### config.mk
export PLATFORM = ihp-sg13g2
export DESIGN_NAME = agc_sequencer
export DESIGN_NICKNAME = d
export VERILOG_FILES = /design/src/rtl/agc_sequencer.sv
export SDC_FILE = /design/constraint.sdc
export NUM_CORES = 1
export LEC_CHECK = 0
export BUFFER_PORTS_ARGS = -buffer_cell sg13g2_buf_2
export CAP_MARGIN = 15
export CORE_ASPECT_RATIO = 1.75
export CORE_UTILIZATION = 60
export DETAILED_ROUTE_END_ITERATION = 16
export PLACE_DENSITY = 0.82
export SLEW_MARGIN = 10
export SYNTH_ARGS = -nofsm -noshare
export SYNTH_HDL_FRONTEND = slang
export SYNTH_SLANG_ARGS = --single-unit
export TNS_END_PERCENT = 10
### constraint.sdc
create_clock -name clk -period 2 [get_ports clk]
set_input_delay 0.3 -clock clk [delete_from_list [all_inputs] [get_ports clk]]
set_output_delay 0.3 -clock clk [all_outputs]
set_load 0.005 [all_outputs]
### src/rtl/agc_sequencer.sv
// AGC run sequencer: measures Goertzel power, steps a 4-bit gain index up or
// down with settle delays, and stops when power lands in band or gain saturates.
module agc_sequencer #(
    parameter int unsigned CLK_FREQ            = 50000000,
    parameter int unsigned HGA_SETTLE_CYCLES   = 5000,
    parameter int unsigned PGA_SETTLE_CYCLES   = 500,
    parameter int unsigned MEAS_TIMEOUT_CYCLES = 100000,
    parameter logic [15:0] HIGH_THRESH         = 16'hC000,
    parameter logic [15:0] LOW_THRESH          = 16'h1000
) (
    input  logic        clk,
    input  logic        rst,
    input  logic        start_i,
    input  logic        abort_i,
    input  logic [15:0] power_i,
    input  logic        valid_i,
    output logic        dc_block_en_o,
    output logic        goertzel_start_o,
    output logic        hga_bypass_o,
    output logic [2:0]  pga_gain_o,
    output logic        busy_o,
    output logic        locked_o,
    output logic        timeout_o
);

    typedef enum logic [2:0] {
        S_IDLE,
        S_MEAS_START,
        S_MEAS_WAIT,
        S_EVAL,
        S_SETTLE
    } state_t;

    state_t      r_state;
    logic [3:0]  r_g;
    logic [15:0] r_power;
    logic [31:0] r_tcnt;
    logic [31:0] r_scnt;
    logic [31:0] r_settle_last;
    logic        r_dc_en;
    logic        r_gstart;
    logic        r_locked;
    logic        r_timeout;

    logic        w_step_down;
    logic        w_step_up;
    logic [3:0]  w_g_next;
    logic [31:0] w_settle_len;

    // Clock frequency is documentation only; every delay is counted in cycles.
    if (CLK_FREQ == 0) begin : g_clk_freq_unset
    end

    assign w_step_down  = (r_power > HIGH_THRESH) && (r_g != 4'd0);
    assign w_step_up    = (r_power < LOW_THRESH) && (r_g != 4'd15);
    assign w_g_next     = w_step_down ? (r_g - 4'd1) : (w_step_up ? (r_g + 4'd1) : r_g);
    assign w_settle_len = (w_g_next[3] != r_g[3]) ? HGA_SETTLE_CYCLES : PGA_SETTLE_CYCLES;

    always_ff @(posedge clk) begin
        if (rst) begin
            r_state       <= S_IDLE;
            r_g           <= 4'd15;
            r_power       <= 16'd0;
            r_tcnt        <= 32'd0;
            r_scnt        <= 32'd0;
            r_settle_last <= 32'd0;
            r_dc_en       <= 1'b0;
            r_gstart      <= 1'b0;
            r_locked      <= 1'b0;
            r_timeout     <= 1'b0;
        end else if (abort_i) begin
            r_state   <= S_IDLE;
            r_dc_en   <= 1'b0;
            r_gstart  <= 1'b0;
            r_locked  <= 1'b0;
            r_timeout <= 1'b0;
        end else begin
            r_gstart <= 1'b0;
            case (r_state)
                S_IDLE: begin
                    if (start_i) begin
                        r_locked  <= 1'b0;
                        r_timeout <= 1'b0;
                        r_dc_en   <= 1'b1;
                        r_state   <= S_MEAS_START;
                    end
                end
                S_MEAS_START: begin
                    r_gstart <= 1'b1;
                    r_tcnt   <= 32'd0;
                    r_state  <= S_MEAS_WAIT;
                end
                S_MEAS_WAIT: begin
                    if (valid_i) begin
                        r_power <= power_i;
                        r_state <= S_EVAL;
                    end else if ((r_tcnt + 32'd1) >= MEAS_TIMEOUT_CYCLES) begin
                        r_timeout <= 1'b1;
                        r_dc_en   <= 1'b0;
                        r_state   <= S_IDLE;
                    end else begin
                        r_tcnt <= r_tcnt + 32'd1;
                    end
                end
                S_EVAL: begin
                    if (w_step_down || w_step_up) begin
                        r_g           <= w_g_next;
                        r_scnt        <= 32'd0;
                        // A zero-length settle still occupies one SETTLE cycle.
                        r_settle_last <= (w_settle_len == 32'd0) ? 32'd0 : (w_settle_len - 32'd1);
                        r_state       <= S_SETTLE;
                    end else begin
                        r_locked <= 1'b1;
                        r_dc_en  <= 1'b0;
                        r_state  <= S_IDLE;
                    end
                end
                S_SETTLE: begin
                    if (r_scnt >= r_settle_last) begin
                        r_state <= S_MEAS_START;
                    end else begin
                        r_scnt <= r_scnt + 32'd1;
                    end
                end
                default: r_state <= S_IDLE;
            endcase
        end
    end

    assign dc_block_en_o    = r_dc_en;
    assign goertzel_start_o = r_gstart;
    assign hga_bypass_o     = ~r_g[3];
    assign pga_gain_o       = r_g[2:0];
    assign busy_o           = (r_state != S_IDLE);
    assign locked_o         = r_locked;
    assign timeout_o        = r_timeout;

endmodule

==> results of run 1 <==
## per-layer routing
metal | vias to the layer above | track usage [%]
Metal1 | 2127 | -
Metal4 | 2 | 0.243
Metal3 | 169 | 10.5
Metal5 | - | 0
Metal2 | 1794 | 26.1
## worst max-delay path, cell delays in order (launching register included)
cell	delay, ns
sg13g2_dfrbpq_1	0.25
sg13g2_nand3_1	0.14
sg13g2_nor4_2	0.29
sg13g2_nand4_1	0.19
sg13g2_a221oi_1	0.28
sg13g2_a21oi_2	0.17
sg13g2_buf_2	0.15
sg13g2_buf_1	0.15
sg13g2_and2_1	0.11
## cell families after synthesis
kind of cell    after synthesis
simple gates                269
compound gates              109
flops                        94
buf+inv                      58
xor+xnor                      6
mux                           3
other cells                   1
## where the power goes
part / internal (mW) / switching, mW
clock: 1.20 / 0.551
sequential: 2.54 / 0.00263
combinational: 0.0243 / 0.0612
total: 3.76 / 0.614
## flip-flops by register name (all words and copies together) (netlist names)
signal and count:
timeout_o 1, goertzel_start_o 1, r_settle_last 3, dc_block_en_o 1, r_scnt 32, locked_o 1, r_power 16, r_state 3
r_g 4, r_tcnt 32
## area by class of cell
cell class                      instances  area, um2
Clock buffer                           17        749
Clock inverter                          2       10.9
Fill cell                             625       3740
Inverter                               21        116
Multi-Input combinational cell        387       3680
Sequential cell                        94       4600
Tie cell                               94        682
Timing Repair Buffer                   57        470
## synthesized netlist by cell type (5+ instances only)
library cell / instances
sg13g2_or3_1: 5
sg13g2_nand2b_1: 13
sg13g2_nand2_1: 55
sg13g2_nor3_1: 9
sg13g2_and2_1: 43
sg13g2_inv_1: 20
sg13g2_nand4_1: 18
sg13g2_dfrbpq_1: 94
sg13g2_nand3b_1: 10
sg13g2_a21oi_1: 46
sg13g2_o21ai_1: 48
sg13g2_nor2_1: 47
sg13g2_buf_4: 6
sg13g2_buf_2: 9
sg13g2_nand3_1: 21
sg13g2_and3_1: 6
sg13g2_a221oi_1: 6
sg13g2_buf_1: 21
sg13g2_nor2b_1: 5
sg13g2_nor4_1: 21
sg13g2_and4_1: 7
## stage by stage
step / setup slack (ns) / hold slack [ns] / instance area [um2] / instances
4_1_cts: 0.140 / 0.155 / 10300 / 672
3_5_place_dp: 0.152 / 0.265 / 9550 / 653
6_report: 0.154 / 0.172 / 10300 / 672
5_1_grt: 0.00480 / 0.151 / 10300 / 672
2_1_floorplan: 0.503 / 0.252 / 9430 / 633
3_3_place_gp: 0.273 / 0.262 / 9550 / 653
## path summary, 6_finish.rpt
| path | startpoint | end |
|---|---|---|
| worst max-delay path | r_tcnt[0] | r_tcnt[29] |
| worst min-delay path | power_i[1] | r_power[1] |
| worst max register to register | r_tcnt[0] | r_tcnt[29] |
| worst min register to register | r_scnt[27] | r_scnt[27] |
==> out/results.ini, run 1 <==
[status]
status = complete, but fails checks
failed_checks = max-fanout violations

[drt]
routed-via-count = 4092
metal2_length_um = 8860
metal3WireLength_um = 5010
final_antenna_net_count = 0
detailedRoute.firstIterationViolations = 353
wl_um = 14800
drc_errors = 0
route.metal4.wl_um = 900
route.detailed.vias_per_inst = 6.09
maxUsedRoutingLayer = Metal5
dr.pass1.iters = 5
drt-wirelength-per-cell_um = 22.0

[cts]
postCtsSetupBuffers = 0
clock_tree.htree_level_count = 4
cts_resized = 0
cts_tree = built
clk_pin_slew_ns = 0.03
worstSkewPairLatency_ns = 0.30
clock_sinks = 94
tritoncts.num_buffers = 17
max-clock-path-buffers = 2
cts.root.buffer_cell = sg13g2_buf_8
number_of_hold_buffers_added_after_cts = 0

[die]
start_util_pct = 62.3
die_h_um = 195
floorplan.die.width_um = 126
fp.dieArea_um2 = 24600
core_area_um2 = 14100
rows = 41
ioPinCount = 30
tapCellCount = 0

[sta]
timing_max_transition_violations_final = 0
report.final.hold_viol_count = 0
grt_setup_unrepaired = no
finClkSkew_ns = 0.00516
max_fanout_violation_count = 1
final_period_minus_worst_setup_slack_ns = 1.85
setup_violations = 0
max-slew-margin-rel_pct = 81.5
setup_tns_final_ns = 0
layout_worst_path_cycle_share_pct = 92.3
worst-slew-pin-transition_ns = 0.465
fmax_mhz = 542

[pwr]
p_total_mw = 4.38
leakagePower_nw = 293
p_per_area_nw_per_um2 = 424
ir_worst_vdd_mv = 5.08

[cells_and_area]
synthToLayoutAreaGrowth_pct = 17.8
drive_above_1_share_pct = 7.89
design.final.nets = 693
layout_common_cells = sg13g2_dfrbpq_1 (94), sg13g2_tiehi (94), sg13g2_nand2_1 (55), sg13g2_o21ai_1 (48), sg13g2_nor2_1 (47)
utilization_pct = 73.4
num_antenna_cells = 0

[synth]
ys_dominant_reg_cell = sg13g2_dfrbpq_1
synth_top_area_share_pct = 52.6
synth.lib_cells_used.distinct = 33
synth_area_um2 = 8750
compound_gate_fraction_of_synth_area_pct = 12.0
number_of_synthesized_register_bits = 94
post_synth_mux_area_share_pct = 0.622
synth.yosys.seq_area_share_pct = 52.6
yosys.area_share.simple_pct = 28.4
synthesis_warnings = 1
yosys.area.top_type = sg13g2_dfrbpq_1
avgSynthCellArea_um2 = 16.2
synthesis.instances = 540
dominant_combinational_cell_family_by_area_after_synthesis = simple AND/OR/NAND/NOR gates
netlist_top_cells_area = sg13g2_dfrbpq_1 (53%), sg13g2_o21ai_1 (5.0%), sg13g2_a21oi_1 (4.8%), sg13g2_nand2_1 (4.6%), sg13g2_and2_1 (4.5%)
yosys.area_share.xor_xnor_pct = 0.995

[global_route]
total_global_routing_overflow = 0
grt_antenna_before_repair = 0
grt_util_all_layers_pct = 8.76
grt_pass1_wl_um = 24200
first_global_vias = 3945
grt_max_degree = 17

[worst_setup_path]
path_max_fanout = 8
r2r_depth = 8
ff_to_ff_setup_slack_ns = 0.15
required_time_at_the_worst_slack_endpoint_ns = 2.18
crit_path_start_kind = flop
worstSetupPathType = flop to flop
arrival_ns = 2.02
end_kind = flop

[job]
drv.max_cap_violation_count = 0

[hold_path]
timing.hold.worst_path_depth = 3
min_path_type = input port to flop

[place]
detailedPlacementHpwl_um = 11300
place.port_buffers = 29
gp_routability_congestion = 0.466

Note: power is estimated with default switching activity, not from simulation.
==> inputs of run 2 (changes only) <==
Clock period 2 ns to 2.2 ns, I/O delays scaled along.
==> run 2 against run 1 <==
  * The flow still finishes with violations (max-fanout violations)
  * Highest routed layer is now Metal4
  * Combinational power down 9.7%
  * Total power down 9.2%
  * Sequential power down 9.1%
  * Via count down 1.1%
==> out/results.ini, run 2 (synthesized netlist as in run 1, its figures left out) <==
[worst_setup_path]
end_kind = flop  ; unchanged
timing.critical_path.slowest_stage_cell = sg13g2_nor4_2  ; unchanged
path_max_fanout = 8  ; unchanged
biggest_cell_delay_along_the_critical_path_ns = 0.31  ; was 0.29 ns
worstSetupPathType = flop to flop  ; unchanged
critical_path.reg2reg.startpoint = r_tcnt[0]  ; unchanged
reg2reg_to = r_tcnt[28]  ; was r_tcnt[29]
cp_cell_sequence = nand3_1 > nor4_2 > nand4_1 > a221oi_1 > a21oi_2 > buf_1 > buf_1 > and2_1  ; was nand3_1 > nor4_2 > nand4_1 > a221oi_1 > a21oi_2 > buf_2 > buf_1 > and2_1
required_time_at_the_worst_slack_endpoint_ns = 2.38  ; was 2.18 ns
r2r_depth = 8  ; unchanged
ff_to_ff_setup_slack_ns = 0.19  ; was 0.15 ns
timing.critical_path.mode_cell = sg13g2_buf_1
crit_path_start_kind = flop  ; unchanged
arrival_ns = 2.19  ; was 2.02 ns

[cts]
clock_sinks = 94  ; unchanged
cts_tree = built  ; unchanged
clock_tree.htree_level_count = 4  ; unchanged
postCtsSetupBuffers = 0  ; unchanged
worstSkewPairLatency_ns = 0.30  ; about the same
max-clock-path-buffers = 2  ; unchanged
tritoncts.num_buffers = 17  ; unchanged
cts_resized = 0  ; unchanged
clk_pin_slew_ns = 0.03  ; about the same
cts.root.buffer_cell = sg13g2_buf_8  ; unchanged
number_of_hold_buffers_added_after_cts = 0  ; unchanged

[status]
status = complete, but fails checks  ; unchanged
failed_checks = max-fanout violations  ; unchanged

[pwr]
power.internal_mw = 3.42  ; was 3.76 mW
power_switching_mw = 0.552  ; was 0.614 mW
power.share.clock_pct = 39.9  ; was 40.0%
leakagePower_nw = 292  ; was 293 nW
sequentialPowerShare_pct = 58.2  ; was 58.1%
ir_worst_vdd_mv = 3.94  ; was 5.08 mV
p_per_area_nw_per_um2 = 386  ; was 424 nW/um2
comb_power_share_pct = 1.9  ; was 2.0%
power_switching_share_pct = 13.9  ; was 14.0%

[cells_and_area]
top_regs = r_scnt (32), r_tcnt (32), r_power (16)  ; unchanged
drive_above_1_share_pct = 7.76  ; was 7.89%
footprint_of_the_flip_flops_and_latches_um2 = 4600  ; unchanged
fillCellCount = 648  ; was 625
num_antenna_cells = 0  ; unchanged
layout_common_cells = sg13g2_dfrbpq_1 (94), sg13g2_tiehi (94), sg13g2_nand2_1 (55), sg13g2_o21ai_1 (48), sg13g2_nor2_1 (47)  ; unchanged
layout.cell_area.non_filler_um2 = 10300  ; about the same
multiInputGateArea_um2 = 3680  ; unchanged
design.final.nets = 691  ; was 693
synthToLayoutAreaGrowth_pct = 17.6  ; was 17.8%

[drt]
route.detailed.vias_per_inst = 6.04  ; was 6.09
dr.pass1.iters = 4  ; was 5
drt-wirelength-per-cell_um = 21.5  ; was 22.0 um
drc_errors = 0  ; unchanged
detailedRoute.firstIterationViolations = 323  ; was 353
routed-via-count = 4047  ; was 4,092
wl_um = 14400  ; was 14,800 um
final_antenna_net_count = 0  ; unchanged

[place]
place.port_buffers = 29  ; unchanged
detailed_place.area_um2 = 9540  ; was 9550 um2
detailedPlacementHpwl_um = 11200  ; was 11,300 um
gp_routability_congestion = 0.473  ; was 0.466

[die]
ioPinCount = 30  ; unchanged
fp.dieArea_um2 = 24600  ; unchanged
floorplan.die.width_um = 126  ; unchanged
tapCellCount = 0  ; unchanged
die_h_um = 195  ; unchanged
start_util_pct = 62.3  ; unchanged
rows = 41  ; unchanged
core_area_um2 = 14100  ; unchanged

[hold_path]
hold-path-endpoint = r_power[6]  ; was r_power[1]
min_path_type = input port to flop  ; unchanged
timing.hold.worst_path_depth = 3  ; unchanged
worst_min_delay_path_startpoint = power_i[6]  ; was power_i[1]

[global_route]
grt_max_degree = 17  ; unchanged
grt_pass1_wl_um = 23700  ; was 24,200 um
grt_util_all_layers_pct = 8.48  ; was 8.76%
total_global_routing_overflow = 0  ; unchanged
grt_antenna_before_repair = 0  ; unchanged
first_global_vias = 3924  ; was 3,945

[sta]
layout_worst_path_cycle_share_pct = 91.6  ; was 92.3%
finClkSkew_ns = 0.00940  ; was 0.00516 ns
fmax_mhz = 496  ; was 542 MHz
max-slew-margin-rel_pct = 80.2  ; was 81.5%
max_fanout_violation_count = 1  ; unchanged
setup_violations = 0  ; unchanged
grt_setup_unrepaired = no  ; unchanged
setup_tns_final_ns = 0  ; unchanged
final_period_minus_worst_setup_slack_ns = 2.01  ; was 1.85 ns
report.final.hold_viol_count = 0  ; unchanged
worst-slew-pin-transition_ns = 0.498  ; was 0.465 ns
timing_max_transition_violations_final = 0  ; unchanged

[job]
drv.max_cap_violation_count = 0  ; unchanged

-- run 2: changes by cell type in the layout (fill, tap and decap cells not counted) --
| cell | previous run | this run |
|---|---|---|
| sg13g2_buf_1 | 26 | 25 |
| sg13g2_buf_2 | 31 | 30 |
-- run 2: layout make-up --
type | count | share of cell area (%)
clock buffers | 17 | 7.28
inverters | 21 | 1.13
multi-input cells | 387 | 35.7
tie cells | 94 | 6.62
repair buffers | 55 | 4.40
flip-flops and latches | 94 | 44.7
clock inverters | 2 | 0.106
-- run 2: power by group through the flow --
stage	clock, mW	combinational (mW)	sequential (mW)
CTS	1.61	0.0740	2.31
detailed placement	0	0.0736	2.33
global route	1.67	0.0881	2.31
global placement	0	0.0722	2.33
finish	1.58	0.0773	2.31
floorplan	0	0.0499	2.33
-- run 2: layer usage --
layer	GRT usage [%]	routed length (um)
Metal5	0	0
Metal2	24.7	8540
Metal3	10.5	4970
Metal4	0.280	920
-- run 2: worst max path at each step --
stage	from	end	slack, ns	depth (start not counted)
2_1_floorplan	r_tcnt[0]	r_tcnt[11]	0.70	12
3_3_place_gp	r_tcnt[0]	r_tcnt[22]	0.38	8
3_5_place_dp	r_tcnt[0]	r_tcnt[28]	0.26	8
4_1_cts	r_tcnt[0]	r_tcnt[28]	0.23	8
5_1_grt	r_tcnt[0]	r_tcnt[28]	0.02	8
6_report	r_tcnt[0]	r_tcnt[28]	0.19	8
-- run 2: per-stage QoR --
step	worst slack, ns	cells	power [mW]	hold WS, ns	util, %
finish	0.186	670	3.97	0.209	73.2
floorplan	0.703	633	2.38	0.252	-
global placement	0.380	651	2.40	0.263	67.8
global route	0.0172	670	4.07	0.195	73.2
CTS	0.225	670	4.00	0.198	73.2
detailed placement	0.255	651	2.40	0.265	67.8
-- run 2: worst max-delay path, delay by kind of cell (launching register included) --
family,cells,cell delay [ns]
and+or+nand+nor,4,0.84
AOI/OAI and AO/OA,2,0.47
buffers and inverters,2,0.34
DFF,1,0.25
